## src/rtl/fwd_pkg.sv

```systemverilog
// Shared types and constants for the forwarding / load-use scoreboard.
// Slot fields are sized for the widest supported configuration; narrower ones zero-extend.
package fwd_pkg;

    localparam int AW_MAX = 8;
    localparam int SW_MAX = 4;

    localparam int RDY_ALU  = 0;
    localparam int RDY_LOAD = 1;

    localparam int SLOT_EX  = 0;
    localparam int SLOT_MEM = 1;
    localparam int SLOT_WB  = 2;

    typedef struct packed {
        logic              v;
        logic              we;
        logic [AW_MAX-1:0] rd;
        logic [SW_MAX-1:0] rdy_stg;
    } slot_t;

endpackage

```

## src/rtl/fwd_port_match.sv

```systemverilog
// Priority search over the in-flight slots for one source operand.
// Reports the youngest producer and whether its result is still outstanding.
module fwd_port_match
    import fwd_pkg::*;
#(
    parameter int DEPTH = 3,
    parameter int AW    = 5,
    parameter int FW    = 2
) (
    input  slot_t          slots [DEPTH],
    input  logic [AW-1:0]  addr,
    input  logic           rd_use,
    output logic [FW-1:0]  sel,
    output logic           hazard
);

    // Walk oldest to youngest so the last hit (lowest k) is the one kept.
    always_comb begin
        sel    = '0;
        hazard = 1'b0;
        for (int k = DEPTH - 1; k >= 0; k--) begin
            if (slots[k].v && slots[k].we && rd_use && (addr != '0) &&
                (slots[k].rd == AW_MAX'(addr))) begin
                sel    = FW'(k + 1);
                hazard = (int'(slots[k].rdy_stg) > k);
            end
        end
    end

endmodule

```

## src/rtl/fwd_scoreboard.sv

```systemverilog
// Forwarding and load-use hazard unit: a shift register of in-flight destination
// tags, one priority matcher per read port, stall generation and a stall counter.
module fwd_scoreboard
    import fwd_pkg::*;
#(
    parameter  int DEPTH = 3,
    parameter  int NRD   = 2,
    parameter  int AW    = 5,
    parameter  int CNTW  = 16,
    localparam int SW    = $clog2(DEPTH),
    localparam int FW    = $clog2(DEPTH + 1)
) (
    input  logic              clk,
    input  logic              rst_n,
    input  logic              iss_valid,
    input  logic              iss_we,
    input  logic [AW-1:0]     iss_rd,
    input  logic [SW-1:0]     iss_rdy_stg,
    input  logic [NRD*AW-1:0] rd_addr,
    input  logic [NRD-1:0]    rd_use,
    input  logic              flush,
    output logic [NRD*FW-1:0] fwd_sel,
    output logic              stall,
    output logic [CNTW-1:0]   stall_cnt
);

    slot_t          slots [DEPTH];
    slot_t          issue_slot;
    logic [NRD-1:0] port_hazard;

    for (genvar p = 0; p < NRD; p++) begin : g_port
        fwd_port_match #(
            .DEPTH (DEPTH),
            .AW    (AW),
            .FW    (FW)
        ) u_match (
            .slots  (slots),
            .addr   (rd_addr[p*AW +: AW]),
            .rd_use (rd_use[p]),
            .sel    (fwd_sel[p*FW +: FW]),
            .hazard (port_hazard[p])
        );
    end

    // flush overrides the hazard: the killed instruction never needs its operands.
    assign stall = (|port_hazard) & iss_valid & ~flush;

    always_comb begin
        issue_slot         = '0;
        issue_slot.v       = iss_valid & ~stall & ~flush;
        issue_slot.we      = iss_we;
        issue_slot.rd      = AW_MAX'(iss_rd);
        issue_slot.rdy_stg = SW_MAX'(iss_rdy_stg);
    end

    always_ff @(posedge clk or negedge rst_n) begin
        if (!rst_n) begin
            for (int k = 0; k < DEPTH; k++) begin
                slots[k] <= '0;
            end
        end else begin
            for (int k = DEPTH - 1; k > 0; k--) begin
                slots[k] <= slots[k-1];
            end
            slots[SLOT_EX] <= issue_slot;
        end
    end

    always_ff @(posedge clk or negedge rst_n) begin
        if (!rst_n) begin
            stall_cnt <= '0;
        end else if (stall && (stall_cnt != '1)) begin
            stall_cnt <= stall_cnt + 1'b1;
        end
    end

endmodule

```

## config.mk

```make
export PLATFORM = ihp-sg13g2
export DESIGN_NAME = fwd_scoreboard
export DESIGN_NICKNAME = d
export VERILOG_FILES = /design/src/rtl/fwd_pkg.sv /design/src/rtl/fwd_port_match.sv /design/src/rtl/fwd_scoreboard.sv
export SDC_FILE = /design/constraint.sdc
export NUM_CORES = 1
export LEC_CHECK = 0
export BUFFER_PORTS_ARGS = -buffer_cell sg13g2_buf_4
export CAP_MARGIN = 20
export CELL_PAD_IN_SITES_DETAIL_PLACEMENT = 2
export CELL_PAD_IN_SITES_GLOBAL_PLACEMENT = 2
export CORE_ASPECT_RATIO = 0.5
export CORE_MARGIN = 17
export CORE_UTILIZATION = 34
export DETAILED_ROUTE_END_ITERATION = 8
export PLACE_DENSITY = 0.82
export SLEW_MARGIN = 10
export SYNTH_ARGS = -nofsm -noshare
export SYNTH_HDL_FRONTEND = slang
export SYNTH_SLANG_ARGS = --single-unit
```

## constraint.sdc

```tcl
create_clock -name clk -period 1.5 [get_ports clk]
set_clock_uncertainty 0.2 [all_clocks]
set_input_delay 0.15 -clock clk [delete_from_list [all_inputs] [get_ports clk]]
set_output_delay 0.15 -clock clk [all_outputs]
set_load 0.01 [all_outputs]
```

==> flow_summary_export.csv, run 1 <==
group,metric,value,unit
hold_path,hold_path_startpoint,"slots[14]$_DFF_PN0_",
logic_synthesis,ys_ff_latch,43,
cts,clk_pin_slew,0.03,ns
detailed_routing,wirelength_metal2,8810,um
timing,relSlewSlack,89.1,%
logic_synthesis,synthCells,234,
floorplanning,die_area,21300,um2
critical_path,critPathCaptureType,"flip-flop",
outcome,status,"finished with violations",
cts,clockBufferDepth,2,
layout,final_cell_mix,"buf_1 (60), buf_4 (44), o21ai_1 (33)",
critical_path,r2r_start,"slots[18]$_DFF_PN0_",
grt,grt_overflow,0,
placed_design,port_buffers,44,
critical_path,crit_path_max_fanout,3,
placed_design,gp_congestion,0.454,
grt,grt_pass1_vias,2642,
detailed_routing,drt_pass1_iterations,4,
logic_synthesis,syn_area_per_cell,17.8,um2
layout,drive_gt1_share,32.0,%
cts,cts_tree,"done",
detailed_routing,drc,0,
critical_path,reg2reg_to,"stall_cnt[1]$_DFFE_PN0P_",
cts,cts_buffers,9,
logic_synthesis,synth_cell_types,29,
logic_synthesis,syn_area,4150,um2
timing,post-route-worst-setup-slack,-0.392,ns
placed_design,dp_cells,336,
detailed_routing,dr_wl_metal3,5670,um
critical_path,worstRegToRegCells,10,
floorplanning,row_count,20,
critical_path,cp.required,1.34,ns
grt,antenna_found_initial,0,
placed_design,dp_worst_setup_slack,-0.373,ns
cts,insertion_delay,0.18,ns
timing,final-hold-violation-count,0,
cts,root_buffer,"buf_8",
timing,rsz0062_at_grt,"true",
layout,n_antenna_cell,0,
hold_path,whs_path_depth,0,
placed_design,dpl.hpwl,8460,um
logic_synthesis,ys_seq_area_share,50.7,%
logic_synthesis,syn_nets,258,
cts,htreeDepth,3,
job,cap_violations,0,
hold_path,min_to,"slots[0]$_DFF_PN0_",
detailed_routing,vias_per_cell,6.77,
layout,stdcell_count,375,
layout,fin_area,6060,um2
floorplanning,io_pins,45,
floorplanning,fp.dieW,190,um
layout,fillers,703,
critical_path,rrSetupSlack,-0.39,ns
pwr,ir_drop,0.00774,V
grt,track_usage,9.62,%
timing,finalSetupViolations,22,
detailed_routing,final_antenna_net_count,0,
cts,cts_sinks,43,
hold_path,hold_class,"flip-flop to flip-flop",
timing,slew_violations,0,
pwr,p_leak,406,nW
critical_path,cp.arrival,1.74,ns
detailed_routing,wl_per_cell,40.7,um
pwr,power_density,436,nW/um2
timing,tightest_slew,0.274,ns
grt,grt_pass1_wl,22200,um
placed_design,placed_area,5230,um2
floorplanning,coreArea,11800,um2
critical_path,crit_type,"flip-flop to flip-flop",
timing,timing.final.crit_share,126,%
critical_path,cp-start-kind,"flip-flop",
detailed_routing,wirelength,15300,um
layout,mostFrequentLayoutCell,"buf_1",
layout,multi_input_area,2010,um2
timing,drv_fanout,0,
pwr,p_total,2.64,mW
detailed_routing,routed-wl-metal4,790,um
floorplanning,tap_cells,0,
grt,grt_start_max_net_pins,9,
layout,seq_area,2130,um2
detailed_routing,via_count,2540,
timing,max_freq,0.529,GHz
logic_synthesis,yosysWarnings,1,
outcome,violations,"negative setup slack",
layout,final_nets,395,
floorplanning,start_util,35.2,%
layout,syn2layout_area_growth,45.8,%
detailed_routing,drt_iter0_drc,169,
timing,layout_min_cycle_time,1.89,ns
floorplanning,die_h,112,um
==> flip-flops by register name, summed over array words and instances (netlist names) <==
signal,flops
stall_cnt,16
slots,27
==> cell usage after synthesis <==
cell      number  area [um2]
buf_1          2        14.5
a22oi_1        1        10.8
mux2_1         6         109
or3_1          2        25.4
nand3_1       13         118
and2_1         7        63.5
inv_1         12        65.3
nor2b_2        2        25.4
xnor2_1        9         131
nor4_2         3        65.3
nor3_1         7        63.5
nand2b_2       1        14.5
nand4_1       12         131
buf_2          3        27.2
o21ai_1       33         299
nand2b_1       2        18.1
buf_8          2        47.2
nor4_1         6        65.3
buf_4          1        14.5
and3_1         5        63.5
a21o_1         3        38.1
nor2_1        12        87.1
and4_1         4        58.1
nor2b_1        1        9.07
nand2_1       10        72.6
dfrbpq_1      43        2110
xor2_1        22         319
a21oi_1        9        81.6
nor2_2         1        10.9
==> through the flow <==
stage	setup TNS, ns	util (%)	hold slack (ns)
floorplan	-0.206	-	-0.0179
global placement	-4.30	44.4	-0.0141
detailed placement	-5.38	44.4	-0.00847
CTS	-5.25	50.0	0.00274
global route	-8.43	51.4	0.0138
finish	-6.81	51.4	0.00408
==> area by class of cell <==
| type | count | area share [%] |
|---|---|---|
| flip-flops and latches | 43 | 35.1 |
| multi-input cells | 171 | 33.1 |
| repair buffers | 134 | 26.6 |
| clock buffers | 10 | 3.62 |
| inverters | 12 | 1.08 |
| clock inverters | 5 | 0.449 |
==> what timing repair did <==
action,CTS,global route
hold endpoints to repair,9,0
resized for setup,24,26
setup endpoints to repair,22,22
setup buffers,18,5
pin swaps,22,28
hold buffers,9,0
==> report_power, final <==
part / internal (mW) / switching [mW] / total (mW)
logic: 0.104 / 0.117 / 0.221
clock network: 0.460 / 0.372 / 0.832
registers: 1.57 / 0.0190 / 1.59
==> metal layers <==
layer	global-route usage [%]	up-vias	share of wire, %
Metal5	0	-	0
Metal4	0.455	0	5.2
Metal3	12.9	98	37
Metal2	27.1	1295	58
Metal1	-	1147	-
==> how the worst max path moves through the flow <==
stage | start | end | slack, ns
after global placement | rd_addr[1] | stall_cnt[3]$_DFFE_PN0P_ | -0.29
after CTS | slots[22]$_DFF_PN0_ | stall | -0.32
final | slots[18]$_DFF_PN0_ | stall_cnt[1]$_DFFE_PN0P_ | -0.39
after detailed placement | rd_addr[1] | stall_cnt[4]$_DFFE_PN0P_ | -0.37
after global routing | slots[18]$_DFF_PN0_ | stall | -0.47
after floorplan | stall_cnt[1]$_DFFE_PN0P_ | stall_cnt[13]$_DFFE_PN0P_ | -0.07
==> critical path, stage by stage, from the launching register on <==
cell	delay [ns]
dfrbpq_2	0.20
buf_8	0.08
xor2_1	0.10
nor4_2	0.19
nand4_1	0.19
mux2_2	0.21
nand2b_2	0.17
buf_8	0.12
buf_8	0.08
o21ai_1	0.10
o21ai_1	0.11
==> logic make-up (layout without fill, tap and decap cells) <==
family	count (synthesis)	after routing	share of synthesized area, %
compound gates	46	46	10.3
xor+xnor	31	31	10.8
buf+inv	20	161	4.06
flops	43	43	50.7
mux	6	6	2.62
simple gates	88	88	21.4
Note: power is estimated with default switching activity, not from simulation.
==> inputs of run 2 (changes only) <==
SYNTH_HIERARCHICAL = 1   (was default)
==> run 2 against run 1 <==
  * The flow still finishes with violations (negative setup slack)
  * Final cell count shrank 9.3%
  * Clock power shrank 2%
  * Sequential share of layout area grew 2.7 points
  * Largest power group unchanged
  * Highest routed layer unchanged
==> flow_summary_export.csv, run 2 <==
group,metric,value,unit
outcome,violations,"negative setup slack",
pwr,p_total,2.58,mW
detailed_routing,drt_iter0_drc,170,
logic_synthesis,synth_comb_area_leader,"simple AND/OR/NAND/NOR gates",
layout,finish.utilization,52.3,%
logic_synthesis,synth_most_common_cell,"dfrbpq_1",
grt,grt_pass1_vias,2165,
job,cap_violations,0,
layout,syn2layout_area_growth,46.9,%
grt,antenna_found_initial,0,
critical_path,crit_path_max_fanout,7,
pwr,comb_power_share,7.2,%
detailed_routing,drt_pass1_iterations,4,
logic_synthesis,ys_seq_area_share,55.2,%
critical_path,cp.arrival,1.87,ns
floorplanning,coreArea,10700,um2
cts,htreeDepth,3,
pwr,power_frac_seq,61.3,%
placed_design,gp_congestion,0.484,
logic_synthesis,netlist_top_cells_area,"dfrbpq_1 (55%), xnor2_1 (11%), xor2_1 (4.2%)",
critical_path,crit_type,"flip-flop to flip-flop",
logic_synthesis,synthCells,193,
floorplanning,fp.dieW,184,um
hold_path,hold_class,"flip-flop to flip-flop",
logic_synthesis,yosysTopAreaCell,"dfrbpq_1",
logic_synthesis,syn_area,3820,um2
floorplanning,die_h,109,um
timing,setup-tns-final,-8.68,ns
logic_synthesis,synth_compound_area_share,5.70,%
placed_design,dpl.hpwl,6950,um
timing,drv_fanout,0,
hold_path,whs_path_depth,0,
cts,insertion_delay,0.18,ns
timing,rsz0062_at_grt,"true",
critical_path,cp-start-kind,"flip-flop",
floorplanning,die_area,20000,um2
detailed_routing,dr_wl_metal3,4180,um
detailed_routing,vias_per_cell,5.85,
layout,largest_reg_flops,27,
pwr,power.switching,0.456,mW
placed_design,port_buffers,44,
floorplanning,io_pins,45,
critical_path,critPathCaptureType,"flip-flop",
floorplanning,row_count,19,
pwr,p_leak,358,nW
detailed_routing,drc,0,
outcome,status,"finished with violations",
cts,cts_tree,"done",
timing,layout_min_cycle_time,2.01,ns
grt,grt_overflow,0,
timing,tightest_slew,0.274,ns
timing,relSlewSlack,89.1,%
detailed_routing,wirelength,11100,um
timing,max_freq,0.496,GHz
layout,n_antenna_cell,0,
grt,busiest_layer,"Metal2",
critical_path,cp.required,1.36,ns
floorplanning,tap_cells,0,
cts,clockBufferDepth,2,
logic_synthesis,synthFlopType,"dfrbpq_1",
pwr,power_density,460,nW/um2
logic_synthesis,post-synth-top-area-fraction,55.2,%
logic_synthesis,synth_mux_area_share,0.951,%
logic_synthesis,synth-simple-area-share,21.8,%
layout,fillers,635,
layout,top_register,"slots",
grt,metal4_usage,0.246,%
layout,mostFrequentLayoutCell,"buf_4",
floorplanning,start_util,35.6,%
grt,use_metal3,10.4,%
timing,timing.final.crit_share,134,%
timing,finalSetupViolations,22,
detailed_routing,via_count,1988,
timing,slew_violations,0,
pwr,netSwitchingFraction,17.7,%
logic_synthesis,synth_cell_types,30,
grt,grt_pass1_wl,16400,um
grt,grt_start_max_net_pins,9,
layout,reg.largest.list,"slots (27), stall_cnt (16)",
critical_path,worstRegToRegCells,11,
logic_synthesis,synth_top_cells_by_count,"dfrbpq_1 (43), xnor2_1 (28), nand4_1 (13)",
grt,track_usage,7.37,%
logic_synthesis,syn_area_per_cell,19.8,um2
cts,clk_pin_slew,0.04,ns
logic_synthesis,synthXorXnorAreaFrac,14.8,%
pwr,p_int,2.12,mW
layout,final_nets,359,
timing,final-hold-violation-count,0,
logic_synthesis,yosysWarnings,5,
detailed_routing,routed-wl-metal4,319,um
timing,post-route-worst-setup-slack,-0.514,ns
cts,cts_buffers,9,
cts,cts_sinks,43,
logic_synthesis,ys_ff_latch,43,
layout,drive_gt1_share,27.6,%
layout,final_cell_mix,"buf_4 (42), buf_1 (39), dfrbpq_1 (35)",
pwr,ir_drop,0.00508,V
detailed_routing,wirelength_metal2,6650,um
detailed_routing,final_antenna_net_count,0,
cts,root_buffer,"buf_8",
detailed_routing,wl_per_cell,32.8,um
grt,grt.metal2_usage,20.0,%
pwr,p_clk_share,31.5,%
==> run 2: cell count changes after synthesis, sizes merged, moves of 6 or more <==
cell and change:
xor2 -11, xnor2 +19, nand2 -6, buf -6
inv -7, o21ai -29, nand3 -11
==> run 2: worst max-delay path, stage by stage, from the launching register on <==
cell      delay (ns)
dfrbpq_2        0.20
buf_1           0.08
xnor2_1         0.10
nand4_1         0.16
nor4_2          0.22
a21oi_1         0.11
a22oi_1         0.10
or2_2           0.11
nand4_1         0.10
buf_4           0.13
nor4_2          0.19
mux2_1          0.20
==> run 2: stage by stage <==
step / instance area (um2) / hold slack, ns / cells / worst slack (ns)
floorplan: 4030 / -0.0178 / 222 / -0.231
global placement: 4860 / -0.0152 / 292 / -0.468
detailed placement: 4860 / -0.0126 / 292 / -0.535
CTS: 5470 / 0.0272 / 331 / -0.423
global route: 5610 / 0.0348 / 340 / -0.629
finish: 5610 / 0.0253 / 340 / -0.514
==> run 2: cells by family after synthesis <==
| logic type | Yosys count |
|---|---|
| multiplexers | 2 |
| other | 1 |
| XOR/XNOR | 39 |
| AND/OR/NAND/NOR | 79 |
| AO/OA/AOI/OAI | 22 |
| buffers and inverters | 7 |
| flip-flops | 43 |
==> run 2: power by group through the flow <==
stage / sequential, mW / clock, mW / combinational, mW
detailed placement: 1.59 / 0 / 0.138
global route: 1.58 / 0.865 / 0.199
global placement: 1.59 / 0 / 0.134
floorplan: 1.58 / 0 / 0.0590
CTS: 1.58 / 0.793 / 0.167
finish: 1.58 / 0.812 / 0.184
==> run 2: worst paths after layout <==
| kind | end | from | slack, ns |
|---|---|---|---|
| max | stall_cnt[14]$_DFFE_PN0P_ | slots[22]$_DFF_PN0_ | -0.51 |
| min in group asynchronous | slots[14]$_DFF_PN0_ | rst_n | 0.35 |
| min reg2reg | slots[26]$_DFF_PN0_ | slots[40]$_DFF_PN0_ | 0.03 |
| max in group asynchronous | slots[20]$_DFF_PN0_ | rst_n | 0.29 |
| max reg2reg | stall_cnt[14]$_DFFE_PN0P_ | slots[22]$_DFF_PN0_ | -0.51 |
| min | slots[26]$_DFF_PN0_ | slots[40]$_DFF_PN0_ | 0.03 |
==> run 2: per-layer routing <==
layer / part of all wire (%) / vias up
Metal3: 37 / 45
Metal4: 2.9 / 0
Metal5: 0 / -
Metal2: 60 / 966
Metal1: - / 977
==> run 2: timing repair <==
item                                   4_1_cts  5_1_grt
hold buffers                                11        0
setup endpoints to repair                   22       22
setup buffers                               13       10
pin swaps                                   10       20
resized for setup                           14       16
endpoints found under the hold margin       12        0
==> run 2: cell type report <==
class,count,area [um2],area share [%]
flip-flops and latches,43,2120,37.8
multi-input cells,142,1740,31.1
repair buffers,104,1240,22.2
clock buffers,11,227,4.05
tie cells,30,218,3.88
clock inverters,5,27.2,0.485
inverters,5,27.2,0.485
==> inputs of run 3 (changes only) <==
==> constraint.sdc (replaced) <==
create_clock -name clk -period 1.5 [get_ports clk]
set_clock_uncertainty 0.2 [all_clocks]
set_input_delay 0.15 -clock clk [delete_from_list [all_inputs] [get_ports clk]]
set_output_delay 0.15 -clock clk [all_outputs]
set_load 0.02 [all_outputs]
==> run 3 against run 2 <==
  * The flow still finishes with violations (negative setup slack)
  * Sequential power hardly changed
  * Via count increased by 3.3%
  * Design area decreased by 0.13%
  * Count of clock-buffer cells in the layout is the same
  * Highest routed layer is now Metal5
  * Sequential share of layout area is essentially flat
  * First-iteration DRC count up 1.2%
  * Routed wire length increased by 11%
==> flow_summary_export.csv, run 3 (synthesis gave the netlist of run 2 again) <==
group,metric,value,unit
cts,cts_tree,"done",
pwr,power_density,459,nW/um2
layout,final_cell_mix,"buf_4 (46), buf_1 (39), dfrbpq_1 (35)",
layout,top_register,"slots",
cts,clockBufferDepth,2,
outcome,status,"finished with violations",
critical_path,cpLargestDelayFamily,"simple AND/OR/NAND/NOR gates",
layout,fin_area,5600,um2
critical_path,critPathCaptureType,"flip-flop",
cts,htreeDepth,3,
cts,insertion_delay,0.17,ns
critical_path,critPathSlowestCell,"mux2_1",
cts,cts_buffers,9,
detailed_routing,drt_pass1_iterations,4,
floorplanning,row_count,19,
critical_path,worstRegToRegCells,11,
timing,final-hold-violation-count,0,
layout,syn2layout_area_growth,46.7,%
timing,finalSetupViolations,22,
critical_path,cp.required,1.36,ns
cts,root_buffer,"buf_8",
timing,timing.final.crit_share,143,%
placed_design,dp_worst_setup_slack,-0.501,ns
detailed_routing,vias_per_cell,6.06,
critical_path,cp-start-kind,"flip-flop",
critical_path,crit_type,"flip-flop to flip-flop",
grt,grt_pass1_vias,2199,
floorplanning,tap_cells,0,
layout,largest_reg_flops,27,
critical_path,worstPathCellList,"nor2b_1, nand4_1, or3_1, or3_1, a22oi_1, or2_2, nand4_1, buf_4, buf_4, nor4_2, mux2_1",
hold_path,hold_class,"flip-flop to flip-flop",
floorplanning,start_util,35.6,%
layout,reg.largest.list,"slots (27), stall_cnt (16)",
timing,drv_fanout,0,
pwr,ir_drop,0.00479,V
detailed_routing,wl_per_cell,36.3,um
grt,grt_pass1_wl,17500,um
detailed_routing,drc,0,
layout,drive_gt1_share,27.4,%
placed_design,dpl.hpwl,6890,um
critical_path,cp.arrival,1.99,ns
floorplanning,io_pins,45,
layout,multi_input_area,1740,um2
layout,seq_area,2120,um2
layout,fillers,631,
timing,layout_min_cycle_time,2.14,ns
placed_design,port_buffers,44,
job,cap_violations,0,
critical_path,crit_path_max_fanout,7,
pwr,p_total,2.57,mW
critical_path,reg2reg_to,"stall_cnt[14]$_DFFE_PN0P_",
critical_path,critPathLaunch,"slots[13]$_DFF_PN0_",
layout,n_antenna_cell,0,
floorplanning,coreArea,10700,um2
floorplanning,die_area,20000,um2
grt,antenna_found_initial,0,
detailed_routing,drt_iter0_drc,172,
layout,finish.utilization,52.2,%
floorplanning,die_h,109,um
timing,max_freq,0.468,GHz
detailed_routing,via_count,2054,
critical_path,r2r_start,"slots[13]$_DFF_PN0_",
detailed_routing,wirelength,12300,um
timing,slew_violations,0,
critical_path,max_stage_delay,0.21,ns
cts,clk_pin_slew,0.03,ns
detailed_routing,final_antenna_net_count,0,
layout,mostFrequentLayoutCell,"buf_4",
cts,cts_sinks,43,
grt,grt_start_max_net_pins,9,
hold_path,min_to,"slots[7]$_DFF_PN0_",
grt,grt_overflow,0,
placed_design,placed_area,4910,um2
timing,relSlewSlack,89.6,%
critical_path,cp_num_buf_inv,2,
grt,track_usage,7.81,%
floorplanning,fp.dieW,184,um
hold_path,whs_path_depth,0,
timing,rsz0062_at_grt,"true",
hold_path,hold_path_startpoint,"slots[21]$_DFF_PN0_",
placed_design,gp_congestion,0.495,
outcome,violations,"negative setup slack",
timing,post-route-worst-setup-slack,-0.638,ns
timing,tightest_slew,0.261,ns
critical_path,rrSetupSlack,-0.64,ns
pwr,p_leak,359,nW
layout,final_nets,358,
==> run 3: area by class of cell <==
cell class	instances	area share (%)
clock buffers	11	4.05
repair buffers	103	22.2
clock inverters	5	0.486
tie cells	30	3.89
multi-input cells	142	31.0
inverters	5	0.518
flip-flops and latches	43	37.9
==> run 3: what timing repair did <==
| action | 4_1_cts | 5_1_grt |
|---|---|---|
| setup buffers | 7 | 9 |
| resized for setup | 15 | 15 |
| hold buffers | 11 | 0 |
| hold endpoints to repair | 14 | 0 |
| endpoints found under the setup margin | 22 | 22 |
| pin swaps | 10 | 21 |
==> run 3: power breakdown <==
| group | internal (mW) | switching (mW) |
|---|---|---|
| Combinational | 0.0920 | 0.0888 |
| Clock | 0.467 | 0.339 |
| Sequential | 1.56 | 0.0231 |
| Total | 2.12 | 0.451 |
==> run 3: how the worst max path moves through the flow <==
stage,depth (start not counted),slack [ns],end
after floorplan,10,-0.23,stall_cnt[14]$_DFFE_PN0P_
after global placement,12,-0.44,stall_cnt[8]$_DFFE_PN0P_
after detailed placement,12,-0.50,stall_cnt[8]$_DFFE_PN0P_
after CTS,11,-0.46,stall_cnt[10]$_DFFE_PN0P_
after global routing,11,-0.81,stall_cnt[14]$_DFFE_PN0P_
final,11,-0.64,stall_cnt[14]$_DFFE_PN0P_
==> run 3: per-layer routing <==
layer | GRT usage [%] | wire length, um | part of all wire, % | up-vias
Metal2 | 21.9 | 7360 | 60 | 1025
Metal1 | - | - | - | 970
Metal4 | 0.246 | 400 | 3.2 | 2
Metal5 | 0 | 30 | 0.24 | -
Metal3 | 10.5 | 4530 | 37 | 57
==> run 3: metrics by stage <==
| step | instances | hold slack, ns | TNS, ns |
|---|---|---|---|
| after floorplan | 222 | -0.0178 | -1.65 |
| after global placement | 299 | -0.0143 | -5.57 |
| after detailed placement | 299 | -0.0129 | -6.16 |
| after CTS | 333 | 0.0335 | -7.17 |
| after global routing | 339 | 0.0408 | -13.12 |
| final | 339 | 0.0369 | -10.07 |
==> run 3: worst register-to-register path, stage by stage (launching register included) <==
cell and delay (ns):
dfrbpq_1 0.18, nor2b_1 0.13, nand4_1 0.19, or3_1 0.20, or3_1 0.17, a22oi_1 0.10, or2_2 0.13, nand4_1 0.12
buf_4 0.13, buf_4 0.08, nor4_2 0.19, mux2_1 0.21
